**config.mk**
```make
export PLATFORM = asap7
export DESIGN_NAME = pipeline_stall_controller_flat
export DESIGN_NICKNAME = d
export VERILOG_FILES = /design/src/rtl/pipeline_stall_controller_if.sv /design/src/rtl/pipeline_stall_controller.sv /design/src/flat_wrapper.sv
export SDC_FILE = /design/constraint.sdc
export NUM_CORES = 1
export LEC_CHECK = 0
export CAP_MARGIN = 25
export CORE_MARGIN = 1.2
export CORE_UTILIZATION = 23
export CORNER = TC
export CTS_CLUSTER_SIZE = 8
export DETAILED_ROUTE_END_ITERATION = 16
export DONT_BUFFER_PORTS = 1
export GPL_TIMING_DRIVEN = 0
export PLACE_DENSITY = 0.41
export SYNTH_ARGS = -nofsm -noshare
export SYNTH_HDL_FRONTEND = slang
export SYNTH_SLANG_ARGS = --single-unit
```
**constraint.sdc**
```tcl
# times in ps, capacitances in fF
create_clock -name clk_i -period 820 [get_ports clk_i]
set_clock_uncertainty 10 [all_clocks]
set_input_delay 164 -clock clk_i [delete_from_list [all_inputs] [get_ports clk_i]]
set_output_delay 164 -clock clk_i [all_outputs]
set_load 1 [all_outputs]
```
**src/rtl/pipeline_stall_controller_if.sv**
```systemverilog
// Handshake bundle between the pipeline datapath and its stall controller.
// The datapath (master) raises stall/redirect requests; the controller
// (slave) returns per-stage enables, bubbles, PC control and status.
interface pipeline_stall_controller_if #(
  parameter int STAGES        = 5,
  parameter int COUNTER_WIDTH = 32
);

  // Requests from the hazard units, EX, MEM and software
  logic                     hazard_stall;
  logic                     divide_busy;
  logic                     memory_busy;
  logic                     redirect;
  logic                     clear_timeout;

  // Controls and status back to the datapath
  logic [STAGES-1:0]        stage_enable;
  logic [STAGES-1:0]        stage_bubble;
  logic                     pc_enable;
  logic                     pc_select_redirect;
  logic [2:0]               state;
  logic                     stall_timeout;
  logic [COUNTER_WIDTH-1:0] stall_cycles;

  modport master (
    output hazard_stall, divide_busy, memory_busy, redirect, clear_timeout,
    input  stage_enable, stage_bubble, pc_enable, pc_select_redirect,
           state, stall_timeout, stall_cycles
  );

  modport slave (
    input  hazard_stall, divide_busy, memory_busy, redirect, clear_timeout,
    output stage_enable, stage_bubble, pc_enable, pc_select_redirect,
           state, stall_timeout, stall_cycles
  );

endinterface

```
**src/rtl/pipeline_stall_controller.sv**
```systemverilog
// Central stall/flush sequencer for the five-stage IF/ID/EX/MEM/WB pipeline.
// Decodes the freeze class from the current requests, drives stage enables,
// bubbles and PC control with zero latency, and keeps a stall watchdog and
// a saturating stall-cycle performance counter.
module pipeline_stall_controller #(
  parameter int STAGES        = 5,
  parameter int STALL_LIMIT   = 15,
  parameter int COUNTER_WIDTH = 32
) (
  input  logic                          clk_i,
  input  logic                          rst_ni,
  pipeline_stall_controller_if.slave    ctrl_if
);

  // Stage bit positions
  localparam int IF_STG  = 0;
  localparam int ID_STG  = 1;
  localparam int EX_STG  = 2;
  localparam int MEM_STG = 3;
  localparam int WB_STG  = 4;

  // FSM encodings (visible on the state output)
  localparam logic [2:0] ST_RUN       = 3'd0;
  localparam logic [2:0] ST_STALL_ID  = 3'd1;
  localparam logic [2:0] ST_STALL_EX  = 3'd2;
  localparam logic [2:0] ST_STALL_MEM = 3'd3;
  localparam logic [2:0] ST_FLUSH     = 3'd4;

  // Watchdog counter sizing
  localparam int              FC_W       = $clog2(STALL_LIMIT + 1);
  localparam logic [FC_W-1:0] FC_LIMIT   = FC_W'(STALL_LIMIT);
  localparam logic [FC_W-1:0] FC_TRIGGER = FC_W'(STALL_LIMIT - 1);

  // Registered state
  logic [2:0]               state_q,        state_d;
  logic [FC_W-1:0]          freeze_cnt_q,   freeze_cnt_d;
  logic                     timeout_q,      timeout_d;
  logic [COUNTER_WIDTH-1:0] stall_cycles_q, stall_cycles_d;

  // Combinational controls
  logic              eff_hazard;
  logic [STAGES-1:0] enable_d;
  logic [STAGES-1:0] bubble_d;
  logic              pc_enable_d;
  logic              pc_select_d;

  // In FLUSH the ID instruction is a squashed bubble, so its hazard is spurious.
  // Reset forces state_q to RUN, which keeps this filter inactive during reset.
  assign eff_hazard = ctrl_if.hazard_stall & (state_q != ST_FLUSH);

  // Freeze-class decode, highest priority first; also yields the next state
  always_comb begin
    // NOTE: every output of this block gets a default first so no path leaves
    // a signal unassigned, which would otherwise infer a latch.
    enable_d    = '1;
    bubble_d    = '0;
    pc_select_d = 1'b0;
    state_d     = ST_RUN;

    if (ctrl_if.memory_busy) begin
      // MEM access pending: freeze IF..MEM, feed WB a bubble
      enable_d[IF_STG]  = 1'b0;
      enable_d[ID_STG]  = 1'b0;
      enable_d[EX_STG]  = 1'b0;
      enable_d[MEM_STG] = 1'b0;
      bubble_d[WB_STG]  = 1'b1;
      state_d           = ST_STALL_MEM;
    end else if (ctrl_if.divide_busy) begin
      // Multi-cycle EX op: freeze IF..EX, feed MEM a bubble
      enable_d[IF_STG]  = 1'b0;
      enable_d[ID_STG]  = 1'b0;
      enable_d[EX_STG]  = 1'b0;
      bubble_d[MEM_STG] = 1'b1;
      state_d           = ST_STALL_EX;
    end else if (ctrl_if.redirect) begin
      // Taken branch: squash the wrong-path instructions entering ID and EX.
      // Beats the hazard stall because the stalled ID instruction is squashed.
      bubble_d[ID_STG]  = 1'b1;
      bubble_d[EX_STG]  = 1'b1;
      pc_select_d       = 1'b1;
      state_d           = ST_FLUSH;
    end else if (eff_hazard) begin
      // Load-use: hold IF/ID, feed EX a bubble
      enable_d[IF_STG]  = 1'b0;
      enable_d[ID_STG]  = 1'b0;
      bubble_d[EX_STG]  = 1'b1;
      state_d           = ST_STALL_ID;
    end
  end

  // PC follows the IF enable except on a flush, where it always loads the target
  assign pc_enable_d = (state_d == ST_FLUSH) ? 1'b1 : enable_d[IF_STG];

  // Watchdog and performance-counter next-state logic
  always_comb begin
    freeze_cnt_d   = freeze_cnt_q;
    stall_cycles_d = stall_cycles_q;

    if (pc_enable_d) begin
      freeze_cnt_d = '0;
    end else if (freeze_cnt_q != FC_LIMIT) begin
      freeze_cnt_d = freeze_cnt_q + 1'b1;
    end

    if (!pc_enable_d && (stall_cycles_q != '1)) begin
      stall_cycles_d = stall_cycles_q + 1'b1;
    end

    // Set wins over a simultaneous clear
    timeout_d = (!pc_enable_d && (freeze_cnt_q == FC_TRIGGER)) ||
                (timeout_q && !ctrl_if.clear_timeout);
  end

  // State, watchdog and counter registers
  always_ff @(posedge clk_i or negedge rst_ni) begin
    if (!rst_ni) begin
      state_q        <= ST_RUN;
      freeze_cnt_q   <= '0;
      timeout_q      <= 1'b0;
      stall_cycles_q <= '0;
    end else begin
      // NOTE: non-blocking assignments so every register samples the
      // pre-edge value of its neighbours regardless of statement order.
      state_q        <= state_d;
      freeze_cnt_q   <= freeze_cnt_d;
      timeout_q      <= timeout_d;
      stall_cycles_q <= stall_cycles_d;
    end
  end

  // Drive the interface
  assign ctrl_if.stage_enable       = enable_d;
  assign ctrl_if.stage_bubble       = bubble_d;
  assign ctrl_if.pc_enable          = pc_enable_d;
  assign ctrl_if.pc_select_redirect = pc_select_d;
  assign ctrl_if.state              = state_q;
  assign ctrl_if.stall_timeout      = timeout_q;
  assign ctrl_if.stall_cycles       = stall_cycles_q;

endmodule

```
**src/flat_wrapper.sv**
```systemverilog
// flat-port wrapper written by rule: the top's interface ports become plain ports
module pipeline_stall_controller_flat 
#(
  parameter int STAGES        = 5,
  parameter int STALL_LIMIT   = 15,
  parameter int COUNTER_WIDTH = 32
)
  (clk_i, rst_ni, ctrl_if_hazard_stall, ctrl_if_divide_busy, ctrl_if_memory_busy, ctrl_if_redirect, ctrl_if_clear_timeout, ctrl_if_stage_enable, ctrl_if_stage_bubble, ctrl_if_pc_enable, ctrl_if_pc_select_redirect, ctrl_if_state, ctrl_if_stall_timeout, ctrl_if_stall_cycles);
  pipeline_stall_controller_if #(.STAGES(STAGES), .COUNTER_WIDTH(COUNTER_WIDTH)) ctrl_if_i ();
  input  logic clk_i;
  input  logic rst_ni;
  input wire logic [$bits(ctrl_if_i.hazard_stall)-1:0] ctrl_if_hazard_stall;
  input wire logic [$bits(ctrl_if_i.divide_busy)-1:0] ctrl_if_divide_busy;
  input wire logic [$bits(ctrl_if_i.memory_busy)-1:0] ctrl_if_memory_busy;
  input wire logic [$bits(ctrl_if_i.redirect)-1:0] ctrl_if_redirect;
  input wire logic [$bits(ctrl_if_i.clear_timeout)-1:0] ctrl_if_clear_timeout;
  output wire logic [$bits(ctrl_if_i.stage_enable)-1:0] ctrl_if_stage_enable;
  output wire logic [$bits(ctrl_if_i.stage_bubble)-1:0] ctrl_if_stage_bubble;
  output wire logic [$bits(ctrl_if_i.pc_enable)-1:0] ctrl_if_pc_enable;
  output wire logic [$bits(ctrl_if_i.pc_select_redirect)-1:0] ctrl_if_pc_select_redirect;
  output wire logic [$bits(ctrl_if_i.state)-1:0] ctrl_if_state;
  output wire logic [$bits(ctrl_if_i.stall_timeout)-1:0] ctrl_if_stall_timeout;
  output wire logic [$bits(ctrl_if_i.stall_cycles)-1:0] ctrl_if_stall_cycles;
  assign ctrl_if_i.hazard_stall = ctrl_if_hazard_stall;
  assign ctrl_if_i.divide_busy = ctrl_if_divide_busy;
  assign ctrl_if_i.memory_busy = ctrl_if_memory_busy;
  assign ctrl_if_i.redirect = ctrl_if_redirect;
  assign ctrl_if_i.clear_timeout = ctrl_if_clear_timeout;
  assign ctrl_if_stage_enable = ctrl_if_i.stage_enable;
  assign ctrl_if_stage_bubble = ctrl_if_i.stage_bubble;
  assign ctrl_if_pc_enable = ctrl_if_i.pc_enable;
  assign ctrl_if_pc_select_redirect = ctrl_if_i.pc_select_redirect;
  assign ctrl_if_state = ctrl_if_i.state;
  assign ctrl_if_stall_timeout = ctrl_if_i.stall_timeout;
  assign ctrl_if_stall_cycles = ctrl_if_i.stall_cycles;
  pipeline_stall_controller #(.STAGES(STAGES), .STALL_LIMIT(STALL_LIMIT), .COUNTER_WIDTH(COUNTER_WIDTH)) u_core (.clk_i(clk_i), .rst_ni(rst_ni), .ctrl_if(ctrl_if_i));
endmodule
```
### Word level (Yosys, flattened, before mapping)

Index checks and enable logic that the tools add are counted.
W data, S select, Z words.

* memory bits (read-only): 0
* register bits: 40
* memories kept: 0
* memory bits (writable): 0
* output and inout port bits: 48
* latch bits: 0
* word-level logic and storage cells: 41
* bits of input ports: 7

* shift-type cells: 0
* muxes and demuxes: 22
* add/subtract/negate cells: 2
* $mul: 0
* reduce and logical (&&, ||, !) cells: 7
* equal/unequal tests: 5
* magnitude comparators: 0
* bitwise logic cells: 1
* div/mod/pow operators: 0

Operators with widths (number)
* $add A32 B1 Y32 const B: 1
* $ne A32 B32 Y1 const B: 1
* $mux W3: 5
* $mux W1: 11
* $mux W2: 4
* $mux W4: 2
* $add A4 B1 Y4 const B: 1
* $eq A4 B4 Y1 const B: 1
* $ne A4 B4 Y1 const B: 1
* $eq A3 B3 Y1 const B: 1
* $logic_and A1 B1 Y1: 3
* $ne A3 B3 Y1 const B: 1
* $logic_not A1 Y1: 2
* $reduce_bool A2 Y1: 1
* $and A1 B1 Y1: 1
* $logic_or A1 B1 Y1: 1

### Depth between registers and ports, before layout

Gate-level depths: netlist of run 1.

* depth after elaboration: 11
* gate-level depth with buffers: 8
* gate-level depth less buffers: 6

### Least setup slack after synthesis of run 1

OpenSTA, ideal clock, no wires.

* path type: in2out
* start: input port ctrl_if_divide_busy
* end: output port ctrl_if_stage_enable[0]
* stages: 6
* data required time: 646.0 ps
* path slack: 337.7 ps
* buffers on the path: 2
* arrival time: 308.3 ps
* path through: OR2x2 BUFx2 INVx1 NAND2x1 INVx1 BUFx2

* longest elaborated chain between the ends: 2

Ends and longest elaborated chain
* start: declaration: line flat_wrapper.sv:13 `input wire logic [$bits(ctrl_if_i.divide_busy)-1:0] ctrl_if_divide_busy;`
* $mux W2: line pipeline_stall_controller.sv:68 `end else if (ctrl_if.divide_busy) begin`
* $mux W3: line pipeline_stall_controller.sv:60 `if (ctrl_if.memory_busy) begin`
* end: declaration: line flat_wrapper.sv:17 `output wire logic [$bits(ctrl_if_i.stage_enable)-1:0] ctrl_if_stage_enable;`

No other way between the ends.

### Worst setup path in the final report of run 1

Same ends and word-level chain as after synthesis.

==> flow_summary.toml, run 1 <==
[synth]
ys_seq_elements = 40
yosys_most_used_dff = "DFFASRHQNx1"
synth_top_area_share_pct = 48.7
postSynth.asyncResetShare_pct = 100
ys_seq_area_share_pct = 48.7
avgSynthCellArea_um2 = 0.149
synth.distinct_cells = 28
syn_area_um2 = 31.1
synth_top_area_cell = "DFFASRHQNx1"
synthCells = 209
netlist_top_cells_area = "DFFASRHQNx1 (49%), XNOR2x2 (9.3%), INVx1 (6.0%)"
yosys_warnings = 1

[pwr]
power.internal_uw = 105
p_seq_share_pct = 49.3
power_switching_uw = 54.0
p_sw_share_pct = 34.0
pwr-share-comb_pct = 26.8
p_leak_nw = 21.9
peakVddDrop_mv = 0.924
clkPwrFrac_pct = 23.9
p_per_area_nw_per_um2 = 4390

[timing]
min_period_over_period_pct = 62.4
drv_slew = 0
hold_violations = 0
period_minus_slack_ps = 511
max_freq_ghz = 1.96
tightest_slew_ps = 65.7
rsz0062_at_grt = "false"
relSlewSlack_pct = 79.5
setup_tns_ps = 0
setup_viol = 0

[detailed_routing]
via_per_inst = 5.87
totalWireLength_um = 680
drtIter0Drc = 54
first_pass_iters = 2
antenna_left = 0
wire_per_inst_um = 1.99
via_count = 2001
drc = 0

[global_route]
grt_max_degree = 41
grt_pass1_wl_um = 1040
grt_use_m4_pct = 2.31
grtUsagem2_pct = 9.45
grt_busiest_layer = "M2"
grt_remaining_overflow = 0
grt_use_m3_pct = 7.96
grt_use_total_pct = 4.31
grt_pass1_vias = 1863

[floorplanning]
io_pins = 55
die_h_um = 14.0
dieArea_um2 = 197
core-area_um2 = 131
die_width_um = 14.0
initial_utilization_pct = 23.8
placementRows = 42

[clocking]
post_cts_resized = 0
cts_buffer_depth = 2
insertion_delay_ps = 58
cts_sinks = 40
clkTransAtPathRegs_ps = 25
cts_setup_buffers = 0
ctsHoldBuffers = 0
cts_buffers = 5
cts_tree = "built"
root_buffer = "BUFx4"
htreeDepth = 2

[worst_hold_path]
hp-class = "reg -> reg"

[layout]
fin_cells = 341
drive_gt1_share_pct = 22.2
diodes = 0
mostFrequentLayoutCell = "INVx1"
final_cell_mix = "INVx1 (43), TIEHIx1 (41), DFFASRHQNx1 (40)"
fill_cells = 629
final_util_pct = 27.6
final_nets = 263
area_growth_pct = 16.2

[place]
gp_congestion = 0.502
placedCellCount = 333
hpwl_um = 506
io_buffers = 0

[critical_path]
crit_type = "in -> out"
start_kind = "input port"
cp.arrival_ps = 337
required_ps = 646
cp-end-kind = "primary output"
cp_max_fo = 8

[flow_run]
max-cap-violations = 0

[outcome]
outcome = "finished, final reports clean"
-- routing by layer --
metal	routed length, um	vias up
M1	-	722
M2	273	1134
M3	304	108
M4	67	37
M5	34	0
M6	0	0
M7	0	-
-- worst max-delay path, stage by stage --
cell and delay (ps):
OR2x2 20, BUFx2 19, INVx1 24, NAND2x1 36
INVx1 41, BUFx2 30
-- cells in the mapped netlist (2+ instances only) --
cell	number
AO32x1	2
OR3x1	16
XNOR2x2	18
OR5x1	7
AND3x1	2
INVx1	43
NOR2x1	9
BUFx3	2
BUFx2	10
NOR3x1	9
OR2x2	4
AO21x1	2
XNOR2x1	2
OA21x2	5
OAI21x1	3
DFFASRHQNx1	40
AOI21x1	5
NAND2x1	4
OA22x2	2
OR4x1	12
AND2x2	5
-- sequential cells by signal, indices dropped and copies added (netlist names) --
name,count
u_core.ctrl_if.stall_cycles,32
u_core.freeze_cnt_q,4
u_core.ctrl_if.state,3
u_core.ctrl_if.stall_timeout,1
-- per-stage QoR --
stage	cell area (um^2)	setup WS (ps)	total power, mW	hold WS (ps)
2_1_floorplan	32.9	338	0.117	50.9
3_3_place_gp	35.3	304	0.123	54.2
3_5_place_dp	35.3	305	0.124	54.4
4_1_cts	36.2	305	0.161	53.8
5_1_grt	36.2	296	0.166	55.8
6_report	36.2	309	0.159	53.2
-- cell families (layout without fill, tap and decap cells) --
| kind of cell | Yosys count | after routing | share of synthesized area [%] |
|---|---|---|---|
| compound gates | 22 | 22 | 8.47 |
| xor+xnor | 20 | 20 | 10.4 |
| buf+inv | 56 | 64 | 9.41 |
| flops | 40 | 40 | 48.7 |
| other cells | 2 | 42 | 0.281 |
| simple gates | 69 | 69 | 22.8 |
-- power groups by stage --
stage                     Combinational [mW]  Sequential [mW]  Clock (mW)
after global routing                  0.0459           0.0796      0.0408
after floorplan                       0.0393           0.0781           0
after global placement                0.0432           0.0799           0
after detailed placement              0.0437           0.0799           0
after CTS                             0.0437           0.0785      0.0389
final                                 0.0426           0.0783      0.0379
-- final timing paths --
path	from	endpoint	slack, ps	cells past startpoint
worst max-delay path	ctrl_if_divide_busy	ctrl_if_stage_enable[0]	309	6
worst min-delay path	u_core.ctrl_if.stall_cycles[30]$_DFFE_PN0P_	u_core.ctrl_if.stall_cycles[31]$_DFFE_PN0P_	53	1
worst max register to register	u_core.ctrl_if.stall_cycles[1]$_DFFE_PN0P_	u_core.ctrl_if.stall_cycles[31]$_DFFE_PN0P_	461	7
worst min register to register	u_core.ctrl_if.stall_cycles[30]$_DFFE_PN0P_	u_core.ctrl_if.stall_cycles[31]$_DFFE_PN0P_	53	1
max in group asynchronous	rst_ni	u_core.ctrl_if.stall_cycles[10]$_DFFE_PN0P_	712	0
min in group asynchronous	rst_ni	u_core.ctrl_if.state[2]$_DFF_PN0_	69	0
-- final cells by class --
| class | count | area, um^2 | area share (%) |
|---|---|---|---|
| plain buffers | 13 | 1.05 | 2.90 |
| well taps | 84 | 2.45 | 6.77 |
| multi-input cells | 111 | 13.0 | 35.8 |
| flip-flops and latches | 40 | 15.2 | 41.9 |
| inverters | 43 | 1.88 | 5.20 |
| tie cells | 42 | 1.84 | 5.07 |
| clock inverters | 1 | 0.0729 | 0.201 |
| clock buffers | 7 | 0.787 | 2.17 |
Note: power is estimated with default switching activity, not from simulation.
==> run 2: changes to the inputs <==
--- a/config.mk
+++ b/config.mk
@@ -5,6 +5,7 @@
 export SDC_FILE = /design/constraint.sdc
 export NUM_CORES = 1
 export LEC_CHECK = 0
+export ABC_AREA = 1
 export CAP_MARGIN = 25
 export CORE_MARGIN = 1.2
 export CORE_UTILIZATION = 23
==> constraint.sdc (replaced) <==
# times in ps, capacitances in fF
create_clock -name clk_i -period 510 [get_ports clk_i]
set_clock_uncertainty 10 [all_clocks]
set_input_delay 102 -clock clk_i [delete_from_list [all_inputs] [get_ports clk_i]]
set_output_delay 102 -clock clk_i [all_outputs]
set_load 1 [all_outputs]
==> run 2 against run 1 <==
Clock-buffer cell count decreased by 2. First-iteration DRC count decreased by 1.9%. Global-route usage increased by 0.20 points. Critical path type is now reg -> out. Total power increased by 55%. Sequential power increased by 39%.
==> flow_summary.toml, run 2 <==
[outcome]
outcome = "finished, final reports clean"

[place]
pre_cts_slack_ps = 173
hpwl_um = 683
placedCellCount = 441
io_buffers = 0
gp_congestion = 0.541

[pwr]
p_leak_nw = 29.1
p_per_area_nw_per_um2 = 5550
peakVddDrop_mv = 1.34

[synth]
ys_seq_area_share_pct = 38.6
synth.distinct_cells = 26
ys_seq_elements = 40
yosys_most_used_dff = "DFFASRHQNx1"
syn_area_um2 = 39.3
synth_top_area_cell = "DFFASRHQNx1"
synth_top_area_share_pct = 38.6
postSynth.asyncResetShare_pct = 100
synthCells = 307
yosys_warnings = 1
synth_common_cells = "NOR2x1 (64), INVx1 (61), DFFASRHQNx1 (40)"
avgSynthCellArea_um2 = 0.128
netlist_top_cells_area = "DFFASRHQNx1 (39%), NOR2x1 (14%), NAND2x1 (8.7%)"
synth.most_common_cell = "NOR2x1"

[clocking]
htreeDepth = 2
root_buffer = "BUFx4"
cts_setup_buffers = 0
cts_sinks = 40
clkTransAtPathRegs_ps = 26
post_cts_resized = 0
insertion_delay_ps = 58
ctsHoldBuffers = 0
cts_tree = "built"
cts_buffers = 5
cts_buffer_depth = 2

[detailed_routing]
antenna_left = 0
via_per_inst = 5.60
via_count = 2515
drc = 0
totalWireLength_um = 862
drtIter0Drc = 53
wire_per_inst_um = 1.92
first_pass_iters = 2

[timing]
setup_tns_ps = 0
rsz0062_at_grt = "false"
worst_slack_ps = 141
holdWs_ps = 6.30
setup_viol = 0
period_minus_slack_ps = 369
relSlewSlack_pct = 78.6
max_freq_ghz = 2.71
tightest_slew_ps = 68.4
min_period_over_period_pct = 72.3
hold_violations = 0
drv_slew = 0

[critical_path]
cp.arrival_ps = 257
cp-end-kind = "primary output"
crit_type = "reg -> out"
required_ps = 398
start_kind = "flop"
cp_max_fo = 8

[global_route]
grt_use_total_pct = 4.51
grt_pass1_vias = 2334
grt_pass1_wl_um = 1340
grt_remaining_overflow = 0
grt_max_degree = 41

[flow_run]
max-cap-violations = 0

[layout]
diodes = 0
final_cell_mix = "NOR2x1 (64), INVx1 (61), TIEHIx1 (41)"
largest_reg_flops = 32
final_util_pct = 26.9
final_nets = 361
drive_gt1_share_pct = 16.6
area_growth_pct = 13.3
mostFrequentLayoutCell = "NOR2x1"
fin_cells = 449

[floorplanning]
core-area_um2 = 165
dieArea_um2 = 239
initial_utilization_pct = 23.8
die_h_um = 15.5
die_width_um = 15.5
placementRows = 47
io_pins = 55

[worst_hold_path]
hp-class = "in -> async"
-- run 2: final timing paths --
kind                                                               end                                         from  slack (ps)  cells after the start
min                         u_core.ctrl_if.stall_cycles[0]$_DFFE_PN0P_                                       rst_ni           6                      0
min in group clk_i                   u_core.ctrl_if.state[0]$_DFF_PN0_                          ctrl_if_memory_busy          32                      1
max reg2reg                u_core.ctrl_if.stall_cycles[13]$_DFFE_PN0P_   u_core.ctrl_if.stall_cycles[0]$_DFFE_PN0P_         173                      9
max in group asynchronous           u_core.freeze_cnt_q[3]$_DFFE_PN0P_                                       rst_ni         466                      0
min reg2reg                u_core.ctrl_if.stall_cycles[31]$_DFFE_PN0P_  u_core.ctrl_if.stall_cycles[31]$_DFFE_PN0P_          52                      1
max                                            ctrl_if_stage_enable[1]            u_core.ctrl_if.state[1]$_DFF_PN0_         141                      5
-- run 2: critical path: stages, from the launching register on --
cell	delay, ps
DFFASRHQNx1	67
NAND2x1	21
OAI21x1	18
OAI21x1	39
INVx2	25
BUFx2	27
-- run 2: power breakdown --
group	internal (mW)	leakage, nW	switching, mW
Clock	0.0202	0.827	0.0341
Combinational	0.0360	21.7	0.0478
Sequential	0.0911	6.58	0.0177
Total	0.147	29.1	0.0996
-- run 2: kinds of logic after synthesis --
| logic type | count (synthesis) | share of synthesized area (%) |
|---|---|---|
| xor+xnor | 13 | 5.38 |
| compound gates | 34 | 9.36 |
| simple gates | 146 | 36.6 |
| buf+inv | 72 | 9.84 |
| other cells | 2 | 0.223 |
| flops | 40 | 38.6 |
-- run 2: through the flow --
| stage | area (um^2) | power, mW |
|---|---|---|
| finish | 44.5 | 0.247 |
| CTS | 44.5 | 0.251 |
| global placement | 43.8 | 0.196 |
| detailed placement | 43.8 | 0.196 |
| global route | 44.5 | 0.259 |
| floorplan | 41.0 | 0.187 |
-- run 2: final cells by class --
class                      instances  area, um^2
tap                               94        2.74
clock inverter                     3       0.219
tie                               42        1.84
multi-input combinational        193        20.1
sequential                        40        15.2
inverter                          62        2.73
buffer                            10        1.14
fill                             818         121
clock buffer                       5       0.510
-- run 2: metal layers --
metal  GRT usage [%]  wire length [um]  part of all wire [%]  vias to the layer above
M6                 0                 0                     0                        0
M3              8.19               388                    45                      104
M1                 -                 -                     -                      964
M4              2.24                75                   8.7                       31
M5              1.50                28                   3.2                        0
M7                 0                 0                     0                        -
M2              10.2               370                    43                     1416
==> run 3: changes to the inputs <==
==> constraint.sdc (replaced) <==
# times in ps, capacitances in fF
create_clock -name clk_i -period 340 [get_ports clk_i]
set_clock_uncertainty 10 [all_clocks]
set_input_delay 68 -clock clk_i [delete_from_list [all_inputs] [get_ports clk_i]]
set_output_delay 68 -clock clk_i [all_outputs]
set_load 1 [all_outputs]
==> run 3 against run 2 <==
Non-clock buffer count grew 10. Critical path depth rose by 4. Via count is 1.8% higher. Setup slack lost 130 ps. Sequential share of layout area decreased by 0.61 points. Sequential power increased by 50%. Register-to-register slack worse by 160 ps. Core utilization grew 0.49 points. Routed wire length rose by 1.2%. Combinational power is 61% higher.
==> flow_summary.toml, run 3 (synthesis gave the netlist of run 2 again) <==
[detailed_routing]
totalWireLength_um = 872
via_count = 2560
first_pass_iters = 2
antenna_left = 0
drtIter0Drc = 59
drc = 0
wire_per_inst_um = 1.90
via_per_inst = 5.58

[floorplanning]
die_h_um = 15.5
io_pins = 55
die_width_um = 15.5
dieArea_um2 = 239
placementRows = 47
core-area_um2 = 165
initial_utilization_pct = 23.8

[critical_path]
reg2reg_depth = 9
cp_max_fo = 10
crit_type = "reg -> reg"
reg2reg_to = "u_core.ctrl_if.stall_cycles[13]$_DFFE_PN0P_"
cp.arrival_ps = 361
required_ps = 371
cp-end-kind = "flop"
r2r-start = "u_core.ctrl_if.stall_cycles[0]$_DFFE_PN0P_"
start_kind = "flop"
r2r_slack_ps = 11

[timing]
min_period_over_period_pct = 96.9
period_minus_slack_ps = 329
worst_slack_ps = 10.6
setup_tns_ps = 0
max_freq_ghz = 3.04
hold_violations = 0
drv_slew = 0
setup_viol = 0
tightest_slew_ps = 193
relSlewSlack_pct = 39.8

[worst_hold_path]
holdPathStages = 2
hold_start = "ctrl_if_divide_busy"
hp-class = "in -> reg"
holdPathEnd = "u_core.ctrl_if.state[0]$_DFF_PN0_"

[global_route]
grt_busiest_layer = "M2"
grt_use_total_pct = 4.53
grtUsagem2_pct = 10.3
grt_max_degree = 41
grt_pass1_wl_um = 1340
grt_remaining_overflow = 0
grt_pass1_vias = 2349
grt_use_m4_pct = 2.24
grt_use_m3_pct = 8.25

[pwr]
p_leak_nw = 30.3
p_per_area_nw_per_um2 = 8380
peakVddDrop_mv = 2.02

[layout]
final_nets = 371
area_growth_pct = 15.4
mostFrequentLayoutCell = "NOR2x1"
largest_reg_flops = 32
post-route-cell-area_um2 = 45.3
diodes = 0
drive_gt1_share_pct = 18.9
final_cell_mix = "NOR2x1 (64), INVx1 (61), TIEHIx1 (41)"

[clocking]
cts_sinks = 40
clkTransAtPathRegs_ps = 26
root_buffer = "BUFx4"
insertion_delay_ps = 59
htreeDepth = 2
cts_buffers = 5
cts_buffer_depth = 2
cts_tree = "built"

[place]
hpwl_um = 683
io_buffers = 0
pre_cts_slack_ps = 3.01
placed_area_um2 = 43.8
gp_congestion = 0.541

[outcome]
outcome = "finished, final reports clean"

[flow_run]
max-cap-violations = 0
-- run 3: cell count changes in the layout (fill, tap and decap cells not counted), sizes merged --
cell and change:
BUF +10
-- run 3: routing by layer --
| layer | part of all wire, % | up-vias | wire [um] |
|---|---|---|---|
| M4 | 8.4 | 31 | 73 |
| M2 | 43 | 1450 | 375 |
| M3 | 45 | 96 | 396 |
| M5 | 3.1 | 0 | 27 |
| M6 | 0 | 0 | 0 |
| M1 | - | 983 | - |
| M7 | 0 | - | 0 |
-- run 3: final cells by class --
cell class                      count  area, um^2
Inverter                           62        2.73
Clock inverter                      3       0.219
Tap cell                           94        2.74
Timing Repair Buffer               10       0.816
Multi-Input combinational cell    193        20.1
Sequential cell                    40        15.2
Fill cell                         817         120
Buffer                             10        1.14
Tie cell                           42        1.84
Clock buffer                        5       0.510
-- run 3: worst max-delay path, stage by stage (launching register included) --
cell,delay [ps]
DFFASRHQNx1,78
NOR2x2,27
NAND2x2,31
NOR2x2,29
NAND2x2,25
OAI21x1,14
BUFx6f,27
BUFx12f,26
OA21x2,28
NOR2x2,9
-- run 3: metrics by stage --
stage,hold WS (ps),power (mW),util [%],cells
after global placement,38.1,0.294,26.5,441
final,7.21,0.380,27.4,459
after global routing,5.16,0.399,27.4,459
after floorplan,36.8,0.280,-,347
after CTS,0.190,0.380,27.1,452
after detailed placement,38.0,0.295,26.5,441
-- run 3: worst max-delay path by stage --
stage / start / to / slack, ps / cells past startpoint
CTS: u_core.ctrl_if.stall_cycles[20]$_DFFE_PN0P_ / u_core.ctrl_if.stall_cycles[30]$_DFFE_PN0P_ / 3 / 9
detailed placement: u_core.ctrl_if.stall_cycles[20]$_DFFE_PN0P_ / u_core.ctrl_if.stall_cycles[10]$_DFFE_PN0P_ / 3 / 9
floorplan: u_core.ctrl_if.stall_cycles[0]$_DFFE_PN0P_ / u_core.ctrl_if.stall_cycles[0]$_DFFE_PN0P_ / 34 / 8
global route: u_core.ctrl_if.stall_cycles[0]$_DFFE_PN0P_ / u_core.ctrl_if.stall_cycles[25]$_DFFE_PN0P_ / -0.05 / 8
global placement: u_core.ctrl_if.stall_cycles[22]$_DFFE_PN0P_ / u_core.ctrl_if.stall_cycles[10]$_DFFE_PN0P_ / 3 / 9
finish: u_core.ctrl_if.stall_cycles[0]$_DFFE_PN0P_ / u_core.ctrl_if.stall_cycles[13]$_DFFE_PN0P_ / 11 / 9
-- run 3: what timing repair did --
action,4_1_cts,5_1_grt
hold buffers,2,2
endpoints found under the setup margin,2,16
setup buffers,1,5
pin swaps,1,0
hold endpoints to repair,41,2
gates resized for setup,0,0
-- run 3: report_power, final --
group	internal, mW	switching [mW]	leakage [nW]
logic	0.0590	0.0762	22.9
registers	0.137	0.0261	6.58
clock network	0.0303	0.0512	0.827
